$ cat src/rtl/uart_word_rx.sv
// 8N1 UART receiver that packs BUSW/8 bytes (MSB first) into one word; optional idle timeout via UART_WORD_RX_TIMEOUT_EN.
// Latency: dout_valid one cycle after the final stop-bit mid-sample; rx line to START is 3 cycles.
// No backpressure: words and error pulses are single-cycle strobes the consumer must catch.
module uart_word_rx #(
    parameter int CLK_FREQ = 50000000,
    parameter int UART_BPS = 115200,
    parameter int BUSW     = 32
) (
    input  logic            sys_clk,
    input  logic            sys_rst,
    input  logic            uart_rxd,
    output logic [BUSW-1:0] uart_dout,
    output logic            dout_valid,
    output logic            frame_err,
    output logic            timeout_err,
    output logic            busy
);

    localparam int BPS_CNT = CLK_FREQ / UART_BPS;
    localparam int SAMPLE  = BPS_CNT / 2;
    localparam int NBYTES  = BUSW / 8;
    localparam int CW      = $clog2(BPS_CNT + 1);
    localparam int BCW     = $clog2(NBYTES + 1);

    typedef enum logic [1:0] {S_IDLE, S_START, S_DATA, S_STOP} state_t;

    state_t          r_state;
    state_t          w_state_nxt;
    logic            r_rx_s1;
    logic            r_rx_s2;
    logic            r_rx_d;
    logic [CW-1:0]   r_bps_cnt;
    logic [2:0]      r_bit_cnt;
    logic [7:0]      r_byte;
    logic [BUSW-1:0] r_word;
    logic [BCW-1:0]  r_byte_cnt;
    logic [BUSW-1:0] r_dout;
    logic            r_dout_valid;
    logic            r_frame_err;

    logic            w_fall;
    logic            w_mid;
    logic            w_last;
    logic            w_timeout;
    logic [BUSW-1:0] w_word_nxt;

    assign w_fall     = r_rx_d & ~r_rx_s2;
    assign w_mid      = (r_bps_cnt == CW'(SAMPLE));
    assign w_last     = (r_byte_cnt == BCW'(NBYTES - 1));
    assign w_word_nxt = (r_word << 8) | BUSW'(r_byte);

    always_ff @(posedge sys_clk or posedge sys_rst) begin
        if (sys_rst) begin
            r_rx_s1 <= 1'b1;
            r_rx_s2 <= 1'b1;
            r_rx_d  <= 1'b1;
        end else begin
            r_rx_s1 <= uart_rxd;
            r_rx_s2 <= r_rx_s1;
            r_rx_d  <= r_rx_s2;
        end
    end

    always_ff @(posedge sys_clk or posedge sys_rst) begin
        if (sys_rst) begin
            r_state <= S_IDLE;
        end else begin
            r_state <= w_state_nxt;
        end
    end

    always_comb begin
        w_state_nxt = r_state;
        case (r_state)
            S_IDLE:  if (w_fall) w_state_nxt = S_START;
            S_START: if (w_mid) w_state_nxt = r_rx_s2 ? S_IDLE : S_DATA;
            S_DATA:  if (w_mid && (r_bit_cnt == 3'd7)) w_state_nxt = S_STOP;
            S_STOP:  if (w_mid) w_state_nxt = S_IDLE;
            default: w_state_nxt = S_IDLE;
        endcase
    end

    always_ff @(posedge sys_clk or posedge sys_rst) begin
        if (sys_rst) begin
            r_bps_cnt    <= '0;
            r_bit_cnt    <= '0;
            r_byte       <= '0;
            r_word       <= '0;
            r_byte_cnt   <= '0;
            r_dout       <= '0;
            r_dout_valid <= 1'b0;
            r_frame_err  <= 1'b0;
        end else begin
            r_dout_valid <= 1'b0;
            r_frame_err  <= 1'b0;

            // Held at zero in IDLE so every frame starts with a fresh bit period.
            if (r_state == S_IDLE || r_bps_cnt == CW'(BPS_CNT - 1)) begin
                r_bps_cnt <= '0;
            end else begin
                r_bps_cnt <= r_bps_cnt + CW'(1);
            end

            if (r_state != S_DATA) begin
                r_bit_cnt <= '0;
            end else if (w_mid) begin
                r_bit_cnt <= r_bit_cnt + 3'd1;
                r_byte    <= {r_rx_s2, r_byte[7:1]};
            end

            if (r_state == S_STOP && w_mid) begin
                if (r_rx_s2) begin
                    r_word <= w_word_nxt;
                    if (w_last) begin
                        r_dout       <= w_word_nxt;
                        r_dout_valid <= 1'b1;
                        r_byte_cnt   <= '0;
                    end else begin
                        r_byte_cnt <= r_byte_cnt + BCW'(1);
                    end
                end else begin
                    r_frame_err <= 1'b1;
                    r_word      <= '0;
                    r_byte_cnt  <= '0;
                end
            end else if (w_timeout) begin
                r_word     <= '0;
                r_byte_cnt <= '0;
            end
        end
    end

`ifdef UART_WORD_RX_TIMEOUT_EN
    localparam int TO_CNT = 20 * BPS_CNT;
    localparam int TW     = $clog2(TO_CNT + 1);

    logic [TW-1:0] r_idle_cnt;
    logic          r_timeout_err;

    assign w_timeout = (r_state == S_IDLE) && (r_byte_cnt != '0) &&
                       (r_idle_cnt == TW'(TO_CNT - 1));

    // Zero outside IDLE, so the count restarts on each return to IDLE.
    always_ff @(posedge sys_clk or posedge sys_rst) begin
        if (sys_rst) begin
            r_idle_cnt    <= '0;
            r_timeout_err <= 1'b0;
        end else begin
            r_timeout_err <= w_timeout;
            if (r_state != S_IDLE || r_byte_cnt == '0 || w_timeout) begin
                r_idle_cnt <= '0;
            end else begin
                r_idle_cnt <= r_idle_cnt + TW'(1);
            end
        end
    end

    assign timeout_err = r_timeout_err;
`else
    assign w_timeout   = 1'b0;
    assign timeout_err = 1'b0;
`endif

    assign uart_dout  = r_dout;
    assign dout_valid = r_dout_valid;
    assign frame_err  = r_frame_err;
    assign busy       = (r_state != S_IDLE) || (r_byte_cnt != '0);

endmodule

$ cat config.mk
export PLATFORM = asap7
export DESIGN_NAME = uart_word_rx
export DESIGN_NICKNAME = d
export VERILOG_FILES = /design/src/rtl/uart_word_rx.sv
export SDC_FILE = /design/constraint.sdc
export NUM_CORES = 1
export LEC_CHECK = 0
export CAP_MARGIN = 20
export CORE_ASPECT_RATIO = 2
export CORE_MARGIN = 2
export CORE_UTILIZATION = 50
export CORNER = BC
export DETAILED_ROUTE_END_ITERATION = 6
export DONT_BUFFER_PORTS = 1
export MAX_ROUTING_LAYER = M5
export PLACE_DENSITY = 0.68
export SLEW_MARGIN = 40
export SYNTH_ARGS = -nofsm -noshare
export SYNTH_HDL_FRONTEND = slang
export SYNTH_SLANG_ARGS = --single-unit
$ cat constraint.sdc
# times in ps, capacitances in fF
create_clock -name sys_clk -period 295 [get_ports sys_clk]
set_clock_uncertainty 15 [all_clocks]
set_input_delay 0 -clock sys_clk [delete_from_list [all_inputs] [get_ports sys_clk]]
set_output_delay 0 -clock sys_clk [all_outputs]
set_load 1 [all_outputs]
After elaboration in Yosys (flattened, before gate mapping)
Index checks and enable logic that the tools add are counted.
{ "totals": {"regBits": 86, "out_inout_bits": 36, "word_cells": 61} }
{ "classes": {"n_addsub": 3, "eq_ne": 12, "n_mux": 19, "bitwise": 4, "n_reduce_logical": 11} }
{ "ops": {"columns": ["operator", "n"], "rows": [
  ["24-bit two-way mux", 2],
  ["32-bit by 8-bit bitwise OR with 32-bit output", 1],
  ["3-bit two-way mux", 5],
  ["2-bit two-way mux", 5],
  ["2-bit inequality test (second input constant)", 5],
  ["9-bit by 1-bit adder with 9-bit output (second input constant)", 1],
  ["9-bit by 8-bit equality test with 1-bit output (second input constant)", 1],
  ["9-bit equality test (second input constant)", 1],
  ["9-bit two-way mux", 1],
  ["2-bit case mux with 4 select lines", 1],
  ["3-bit by 1-bit adder with 3-bit output (second input constant)", 2],
  ["1-bit two-way mux", 5],
  ["2-bit equality test (second input constant)", 2],
  ["4-bit AND reduction", 1],
  ["2-bit nonzero test", 2],
  ["3-bit by 2-bit equality test with 1-bit output (second input constant)", 1],
  ["3-bit equality test (second input constant)", 1],
  ["3-bit AND reduction", 1],
  ["3-bit nonzero test", 1],
  ["2-bit by 1-bit equality test with 1-bit output (second input constant)", 1],
  ["1-bit logical AND", 2],
  ["2-bit logical NOT", 1],
  ["1-bit logical OR", 2],
  ["1-bit inverter", 2],
  ["2 further kinds", 2]
]} }

Longest topological paths before layout
Gate-level depths: netlist of run 1.
{ "depth": {"word_depth": 4, "ltp_mapped": 7, "mapped_depth_nobuf": 4} }

Worst setup path before layout of run 1
OpenSTA, ideal clock, no wires.
{ "synth_path": {"path_type": "flip-flop to flip-flop", "start": "register r_bps_cnt[6]", "end": "register r_word[8]", "arrival_ps": 179.2, "required_ps": 264.7, "setup_slack_ps": 85.5, "stages_incl_launch_ff": 7, "path_cell_list": "DFFASRHQNx1 > OR2x2 > OR4x1 > BUFx6f > BUFx3 > OR4x1 > OAI21x1"} }
{ "synth_between": {"elab_chain_len": 2} }
{ "synth_rtl": {"columns": ["item", "line", "text"], "rows": [
  ["start: declaration", "32", "logic [CW-1:0] r_bps_cnt;"],
  ["start signal: assignment", "101", "r_bps_cnt <= r_bps_cnt + CW'(1);"],
  ["9-bit by 8-bit equality test with 1-bit output", "48", "assign w_mid = (r_bps_cnt == CW'(SAMPLE));"],
  ["1-bit logical AND", "111", "if (r_state == S_STOP && w_mid) begin"],
  ["end signal: assignment", "113", "r_word <= w_word_nxt;"],
  ["end: declaration", "35", "logic [BUSW-1:0] r_word;"]
]} }
Every way passes these cells.
A chain may end at the register's enable or synchronous reset.

Worst setup path after layout of run 1
{ "layout_path": {"start": "register r_bps_cnt[6]", "end": "register r_word[13]"} }
The elaborated chain is that of the path after synthesis.

==> results.toml, run 1 <==
[power]
pwr-share-seq_pct = 44.5
p_sw_share_pct = 34.0
power.density_nw_per_um2 = 10700
p_int_uw = 482
p_sw_uw = 248
p_comb_share_pct = 15.4
cellLeakagePower_uw = 0.0307
vdd_drop_max_mv = 2.69
clockPowerShare_pct = 40.1

[worst_setup_path]
worstReg2RegEnd = "r_word[13]"
startpoint = "r_bps_cnt[6]"
end_kind = "flip-flop"
crit_type = "reg2reg"
endpoint = "r_word[13]"
rr_startpoint = "r_bps_cnt[6]"
r2r_slack_ps = 56
cp_max_fo = 36
critPathLaunchType = "flip-flop"
worstPathRequired_ps = 313
r2r_cells = 5
cp.arrival_ps = 257

[floorplanning]
initial_utilization_pct = 52.0
rows = 56
io_pins = 39
dieArea_um2 = 230
dieHeight_um = 19.5
die_w_um = 11.8
core-area_um2 = 116

[cts]
cts-resized-gates = 0
cts.clk_slew.worst_paths_ps = 19
cts_buffer_depth = 2
clockRootBuffer = "BUFx4"
numCtsBuffers = 9
cts_max_level = 3
cts_tree = "done"
postCtsSetupBuffers = 0
cts.sink_count = 86
clock_latency_ps = 48

[finish]
area_delta_synth_final_pct = 12.8
diodes = 0
finalNonFillerCells = 610
utilization_pct = 58.7
nNetsFinal = 497
fill_cells = 674
final_area_um2 = 68.0
drive_above_1_share_pct = 20.1
layout_common_cells = "86 x DFFASRHQNx1, 86 x TIEHIx1, 78 x INVx1"

[sta]
relSlewSlack_pct = 71.0
fmax_ghz = 4.18
setup_ws_ps = 55.7
hold_violations = 0
rsz0062_at_grt = "false"
worst_slew_pin_slew_ps = 92.8
setup_violations = 0
slew_viol_final = 0
tns_ps = 0
finalCritPeriodShare_pct = 81.1
min_period_ps = 239

[route]
wl_m3_um = 670
route.layer.m2.wl_um = 370
dr.pass1.iters = 4
dr_total_vias = 3911
drc = 0
via_per_inst = 6.41
drt_iter0_drc = 155
post_drt_wl_per_cell_um = 1.91
wl_um = 1170
detail-route-antenna-nets = 0
dr_wl_m4_um = 80

[synth]
synth_cells = 405
ys_seq_elements = 86
synth_cell_types = 27
yosysWarningCount = 1
synth_area_um2 = 60.3
yosys.area.top_type = "DFFASRHQNx1"
syn_area_per_cell_um2 = 0.149
yosys-top-cells-area = "DFFASRHQNx1 54%, OR4x1 10%, OA21x2 7.3%, INVx1 5.7%, OAI21x1 5.4%"
seq_area_frac_synth_pct = 54.1
yosysTopAreaCellShare_pct = 54.1

[worst_hold_path]
hold_path_class = "in2reg"

[run]
maxCapViolCount = 0

[global_route]
grt_overflow = 0
grt_pass1_vias = 3628
grt_use_total_pct = 8.25
grt_max_degree = 37
grt_pass1_wl_um = 1880

[place]
place_area_um2 = 65.2
place_inst = 582
hpwl_um = 838
gp_congestion = 0.610
port_buffers = 0
dp_slack_ps = 64.3

[run_status]
status = "finished clean"
-- kinds of logic after synthesis --
kind of cell,count (synthesis),synth area share (%)
other,2,0.145
DFF,86,54.1
and+or+nand+nor,115,18.7
AOI/OAI and AO/OA,88,15.5
xor gates and xnor gates,2,0.532
buffers and inverters,112,11.1
-- per-stage QoR --
step | hold WS [ps] | total power (uW)
after floorplan | -25.0 | 448
after global placement | -24.9 | 439
after detailed placement | -24.9 | 441
after CTS | 3.66 | 733
after global routing | 6.45 | 754
final | 5.79 | 731
-- worst max-delay path: stages (launching register included) --
cell	delay, ps
DFFASRHQNx1	57
OR2x2	25
OR4x1	39
BUFx3	38
OR4x1	36
OAI21x1	7
-- worst min-delay path by stage --
| stage | slack [ps] | start | endpoint | depth (start not counted) |
|---|---|---|---|---|
| 3_5_place_dp | -25 | uart_rxd | r_rx_s1 | 0 |
| 3_3_place_gp | -25 | uart_rxd | r_rx_s1 | 0 |
| 6_report | 6 | uart_rxd | r_rx_s1 | 7 |
| 2_1_floorplan | -25 | uart_rxd | r_rx_s1 | 0 |
| 4_1_cts | 4 | uart_rxd | r_rx_s1 | 7 |
| 5_1_grt | 6 | uart_rxd | r_rx_s1 | 7 |
-- power by group through the flow --
| stage | logic [uW] | clock network [uW] | registers (uW) |
|---|---|---|---|
| CTS | 112 | 296 | 325 |
| floorplan | 134 | 0 | 314 |
| global placement | 106 | 0 | 333 |
| detailed placement | 108 | 0 | 333 |
| finish | 113 | 293 | 325 |
| global route | 119 | 307 | 327 |
-- layer usage --
| layer | global-route usage, % | part of all wire, % |
|---|---|---|
| M7 | - | 0 |
| M6 | - | 0 |
| M5 | 2.21 | 3.7 |
| M4 | 1.68 | 6.9 |
| M3 | 14.3 | 58 |
| M2 | 12.3 | 32 |
-- cells in the mapped netlist --
master / instances
INVx1: 79
NAND2x2: 1
OR5x1: 2
OR4x1: 62
OR4x2: 1
AND2x2: 5
OAI21x1: 28
OA21x2: 43
NAND2x1: 10
BUFx4f: 3
OR2x2: 4
TIEHIx1: 1
BUFx2: 14
AND4x1: 3
BUFx6f: 8
XOR2x2: 2
NOR2x1: 5
BUFx3: 8
AND5x1: 4
DFFASRHQNx1: 86
AO21x1: 12
OA211x2: 1
OA22x2: 1
AND3x1: 10
TIELOx1: 1
OR3x1: 8
AOI21x1: 3
-- flip-flops by register name (all words and copies together) (netlist names) --
name,count
uart_dout,32
r_bps_cnt,9
r_byte,8
r_byte_cnt,3
frame_err,1
r_rx_s2,1
r_word,24
r_state,2
dout_valid,1
r_bit_cnt,3
r_rx_s1,1
r_rx_d,1
-- layout make-up --
cell class	instances	area, um^2	share of cell area (%)
clock buffers	13	1.68	2.46
clock inverters	2	0.160	0.236
inverters	79	3.47	5.10
multi-input cells	205	20.9	30.7
flip-flops and latches	86	32.6	47.9
well taps	112	3.27	4.80
tie cells	87	3.81	5.59
repair buffers	26	2.14	3.15
-- what timing repair did --
action	in CTS	in global routing
endpoints found under the setup margin	0	0
hold buffers	13	0
hold endpoints to repair	87	0
No activity file was read; power rests on OpenSTA's default activity.
==> inputs of run 2 (changes only) <==
==> constraint.sdc (replaced) <==
# times in ps, capacitances in fF
create_clock -name sys_clk -period 243 [get_ports sys_clk]
set_clock_uncertainty 15 [all_clocks]
set_input_delay 0 -clock sys_clk [delete_from_list [all_inputs] [get_ports sys_clk]]
set_output_delay 0 -clock sys_clk [all_outputs]
set_load 1 [all_outputs]
==> results.toml, run 2 (same netlist as run 1, synthesis figures left out) <==
[route]
route.layer.m2.wl_um = 361
drc = 0
wl_m3_um = 674
post_drt_wl_per_cell_um = 1.86
dr.pass1.iters = 4
via_per_inst = 6.39
detail-route-antenna-nets = 0
wl_um = 1150
drt_iter0_drc = 139
dr_total_vias = 3960
dr_wl_m4_um = 82

[global_route]
grt_pass1_wl_um = 1900
grt_pass1_vias = 3759
grt_overflow = 0
grt_max_degree = 42
grt_use_total_pct = 8.28

[cts]
clockRootBuffer = "BUFx4"
cts_buffer_depth = 2
cts.clk_slew.worst_paths_ps = 20
cts.sink_count = 86
cts_max_level = 3
clock_latency_ps = 49
postCtsSetupBuffers = 0
postCtsHoldBufs = 13
numCtsBuffers = 9
cts-resized-gates = 0
cts_tree = "done"

[place]
hpwl_um = 846
place_inst = 591
place_area_um2 = 66.2
port_buffers = 0
gp_congestion = 0.651

[worst_setup_path]
crit_buf_inv = 1
cp.arrival_ps = 244
crit_chain = "OR2x2 -> OR4x1 -> BUFx6f -> OR4x1 -> OAI21x1"
critPathLaunchType = "flip-flop"
cpPeakStageDelay_ps = 54
worstPathRequired_ps = 263
cpMaxStageDelayCell = "DFFASRHQNx1"
timing.critical_path.mode_cell = "OR4x1"
end_kind = "flip-flop"
cp_top_family = "simple AND/OR/NAND/NOR gates"
cp_max_fo = 41
crit_type = "reg2reg"

[sta]
worst_slew_pin_slew_ps = 110
finalCritPeriodShare_pct = 92.3
relSlewSlack_pct = 65.5
slew_viol_final = 0
min_period_ps = 224
setup_violations = 0
tns_ps = 0
hold_violations = 0
fmax_ghz = 4.46
rsz0062_at_grt = "false"
hold_slack_ps = 4.06

[worst_hold_path]
hold_path_class = "in2reg"

[finish]
area_delta_synth_final_pct = 14.6
finalNonFillerCells = 620
nNetsFinal = 506
largest_reg_flops = 32
final_area_um2 = 69.1
drive_above_1_share_pct = 21.7
layout_common_cells = "86 x DFFASRHQNx1, 86 x TIEHIx1, 78 x INVx1"
diodes = 0

[run_status]
status = "finished clean"

[floorplanning]
dieArea_um2 = 230
initial_utilization_pct = 52.0
io_pins = 39
rows = 56
dieHeight_um = 19.5
core-area_um2 = 116
die_w_um = 11.8

[power]
cellLeakagePower_uw = 0.0318
totalPowerFinal_uw = 882
vdd_drop_max_mv = 3.46
power.density_nw_per_um2 = 12800

[run]
maxCapViolCount = 0
==> run 2: changes by cell type in the layout (fill, tap and decap cells not counted), sizes merged <==
| cell | delta |
|---|---|
| CKINVDC | +1 |
| BUF | +7 |
| INV | +2 |
==> run 2: layout make-up <==
| cell class | instances | area [um^2] |
|---|---|---|
| timing repair buffer | 35 | 3.11 |
| clock buffer | 11 | 1.22 |
| inverter | 79 | 3.47 |
| tie | 87 | 3.81 |
| fill | 631 | 46.9 |
| tap | 112 | 3.27 |
| sequential | 86 | 32.6 |
| clock inverter | 5 | 0.685 |
| multi-input combinational | 205 | 20.9 |
==> run 2: tightest hold or removal path, stage by stage <==
cell and delay [ps]:
BUFx2 10, BUFx2 12, BUFx2 12, BUFx2 12
BUFx2 12, BUFx2 12, BUFx2 12
==> run 2: path summary, 6_finish.rpt <==
| path | from | endpoint | slack, ps | cells past startpoint |
|---|---|---|---|---|
| worst max register to register | r_bps_cnt[7] | r_state[1] | 19 | 5 |
| max in group asynchronous | sys_rst | r_byte[3] | 126 | 8 |
| worst max-delay path | r_bps_cnt[7] | r_state[1] | 19 | 5 |
| worst min register to register | r_rx_s1 | r_rx_s2 | 17 | 1 |
| min in group asynchronous | sys_rst | r_word[21] | 5 | 7 |
| worst min-delay path | uart_rxd | r_rx_s1 | 4 | 7 |
==> run 2: power breakdown <==
part / leakage, uW / internal, uW / switching, uW
Clock: 0.00133 / 137 / 196
Sequential: 0.00877 / 347 / 29.1
Combinational: 0.0217 / 77.7 / 95.9
Total: 0.0318 / 561 / 321
==> run 2: stage by stage <==
step                worst slack [ps]  util, %
finish                          18.6     59.6
global route                    17.8     59.6
CTS                             27.7     59.6
detailed placement              31.3     57.1
global placement                33.1     57.1
floorplan                      0.200        -
==> run 2: per-layer routing <==
layer / vias to the layer above / share of wire [%] / track usage (%)
M7: - / 0 / -
M6: 0 / 0 / -
M5: 0 / 3.0 / 1.85
M4: 41 / 7.1 / 1.93
M3: 217 / 58 / 14.8
M2: 2231 / 31 / 11.9
M1: 1471 / - / -
==> inputs of run 3 (changes only) <==
==> constraint.sdc (replaced) <==
# times in ps, capacitances in fF
create_clock -name sys_clk -period 233 [get_ports sys_clk]
set_clock_uncertainty 15 [all_clocks]
set_input_delay 0 -clock sys_clk [delete_from_list [all_inputs] [get_ports sys_clk]]
set_output_delay 0 -clock sys_clk [all_outputs]
set_load 1 [all_outputs]
==> results.toml, run 3 (same netlist as run 1, synthesis figures left out) <==
[power]
totalPowerFinal_uw = 926
p_comb_share_pct = 17.5
pwr-share-seq_pct = 43.7
vdd_drop_max_mv = 3.52
p_int_uw = 593
p_sw_share_pct = 35.9
power.density_nw_per_um2 = 13400
p_sw_uw = 333
clockPowerShare_pct = 38.8
cellLeakagePower_uw = 0.0318

[worst_setup_path]
cp.arrival_ps = 241
cp_max_fo = 27
r2r_slack_ps = 11
r2r_cells = 5
crit_type = "reg2reg"
worstPathRequired_ps = 252
worstReg2RegEnd = "r_word[3]"
critPathLaunchType = "flip-flop"
end_kind = "flip-flop"
rr_startpoint = "r_bps_cnt[7]"

[floorplanning]
io_pins = 39
dieHeight_um = 19.5
core-area_um2 = 116
die_w_um = 11.8
initial_utilization_pct = 52.0
rows = 56
dieArea_um2 = 230

[route]
dr_wl_m4_um = 80
dr.pass1.iters = 4
dr_total_vias = 3908
wl_m3_um = 685
drt_iter0_drc = 103
drc = 0
post_drt_wl_per_cell_um = 1.87
wl_um = 1160
route.layer.m2.wl_um = 360
detail-route-antenna-nets = 0
via_per_inst = 6.31

[cts]
postCtsSetupBuffers = 0
clock_latency_ps = 48
postCtsHoldBufs = 15
cts_buffer_depth = 2
numCtsBuffers = 9
cts.sink_count = 86
cts_max_level = 3
clockRootBuffer = "BUFx4"
cts-resized-gates = 0
cts_tree = "done"
cts.clk_slew.worst_paths_ps = 20

[global_route]
grt_use_total_pct = 8.12
grt_max_degree = 55
grt_overflow = 0
grt_pass1_vias = 3700
grt_pass1_wl_um = 1860

[sta]
setup_violations = 0
worst_slew_pin_slew_ps = 113
finalCritPeriodShare_pct = 95.2
relSlewSlack_pct = 64.6
tns_ps = 0
fmax_ghz = 4.51
hold_violations = 0
rsz0062_at_grt = "false"
min_period_ps = 222
slew_viol_final = 0

[place]
hpwl_um = 838
place_area_um2 = 66.0
port_buffers = 0
gp_congestion = 0.584

[finish]
final_area_um2 = 69.1
area_delta_synth_final_pct = 14.6
drive_above_1_share_pct = 21.5
nNetsFinal = 505
diodes = 0
layout_common_cells = "86 x DFFASRHQNx1, 86 x TIEHIx1, 78 x INVx1"
largest_reg_flops = 32

[run]
maxCapViolCount = 0

[run_status]
status = "finished clean"

[worst_hold_path]
hold_path_end = "r_rx_s1"
hold_path_class = "in2reg"
holdPathStages = 7
min-delay-start = "uart_rxd"
==> run 3: changes by cell type in the layout (fill, tap and decap cells not counted), sizes merged <==
| cell | before | now |
|---|---|---|
| BUF | 46 | 45 |
==> run 3: cell type report <==
class	instances	area, um^2
inverters	79	3.47
flip-flops and latches	86	32.6
repair buffers	34	3.05
tie cells	87	3.81
fillers	649	46.8
multi-input cells	205	20.9
clock inverters	5	0.671
well taps	112	3.27
clock buffers	11	1.33
==> run 3: through the flow <==
step | worst slack [ps] | util (%) | instances | hold slack, ps
after floorplan | 23.5 | - | 490 | -25.0
after global placement | 19.8 | 56.9 | 588 | -24.9
after detailed placement | 17.8 | 56.9 | 588 | -24.9
after CTS | 14.4 | 59.6 | 619 | 2.97
after global routing | 8.16 | 59.6 | 619 | 4.52
final | 11.2 | 59.6 | 619 | 5.36
==> run 3: per-layer routing <==
layer	up-vias	track usage, %	part of all wire, %
M4	36	1.54	6.9
M2	2200	11.8	31
M5	0	1.71	2.7
M3	203	14.7	59
M6	0	-	0
M7	-	-	0
M1	1469	-	-
==> run 3: power groups by stage <==
stage / Clock [uW] / Sequential [uW] / Combinational [uW]
6_report: 359 / 405 / 162
3_3_place_gp: 0 / 415 / 154
4_1_cts: 364 / 405 / 162
5_1_grt: 377 / 407 / 170
2_1_floorplan: 0 / 397 / 170
3_5_place_dp: 0 / 416 / 155
==> run 3: worst max path at each step <==
stage	from	endpoint	cells past startpoint
detailed placement	r_bps_cnt[1]	r_word[8]	6
CTS	r_bps_cnt[7]	r_word[3]	5
finish	r_bps_cnt[7]	r_word[3]	5
global placement	r_bps_cnt[7]	r_word[1]	5
global route	r_bps_cnt[7]	r_word[13]	5
floorplan	r_bps_cnt[6]	r_word[8]	6
==> run 3: worst max-delay path: stages, from the launching register on <==
cell and delay (ps):
DFFASRHQNx1 53, OR2x2 22, OR4x1 36, BUFx3 31, OR4x1 35, OAI21x1 7
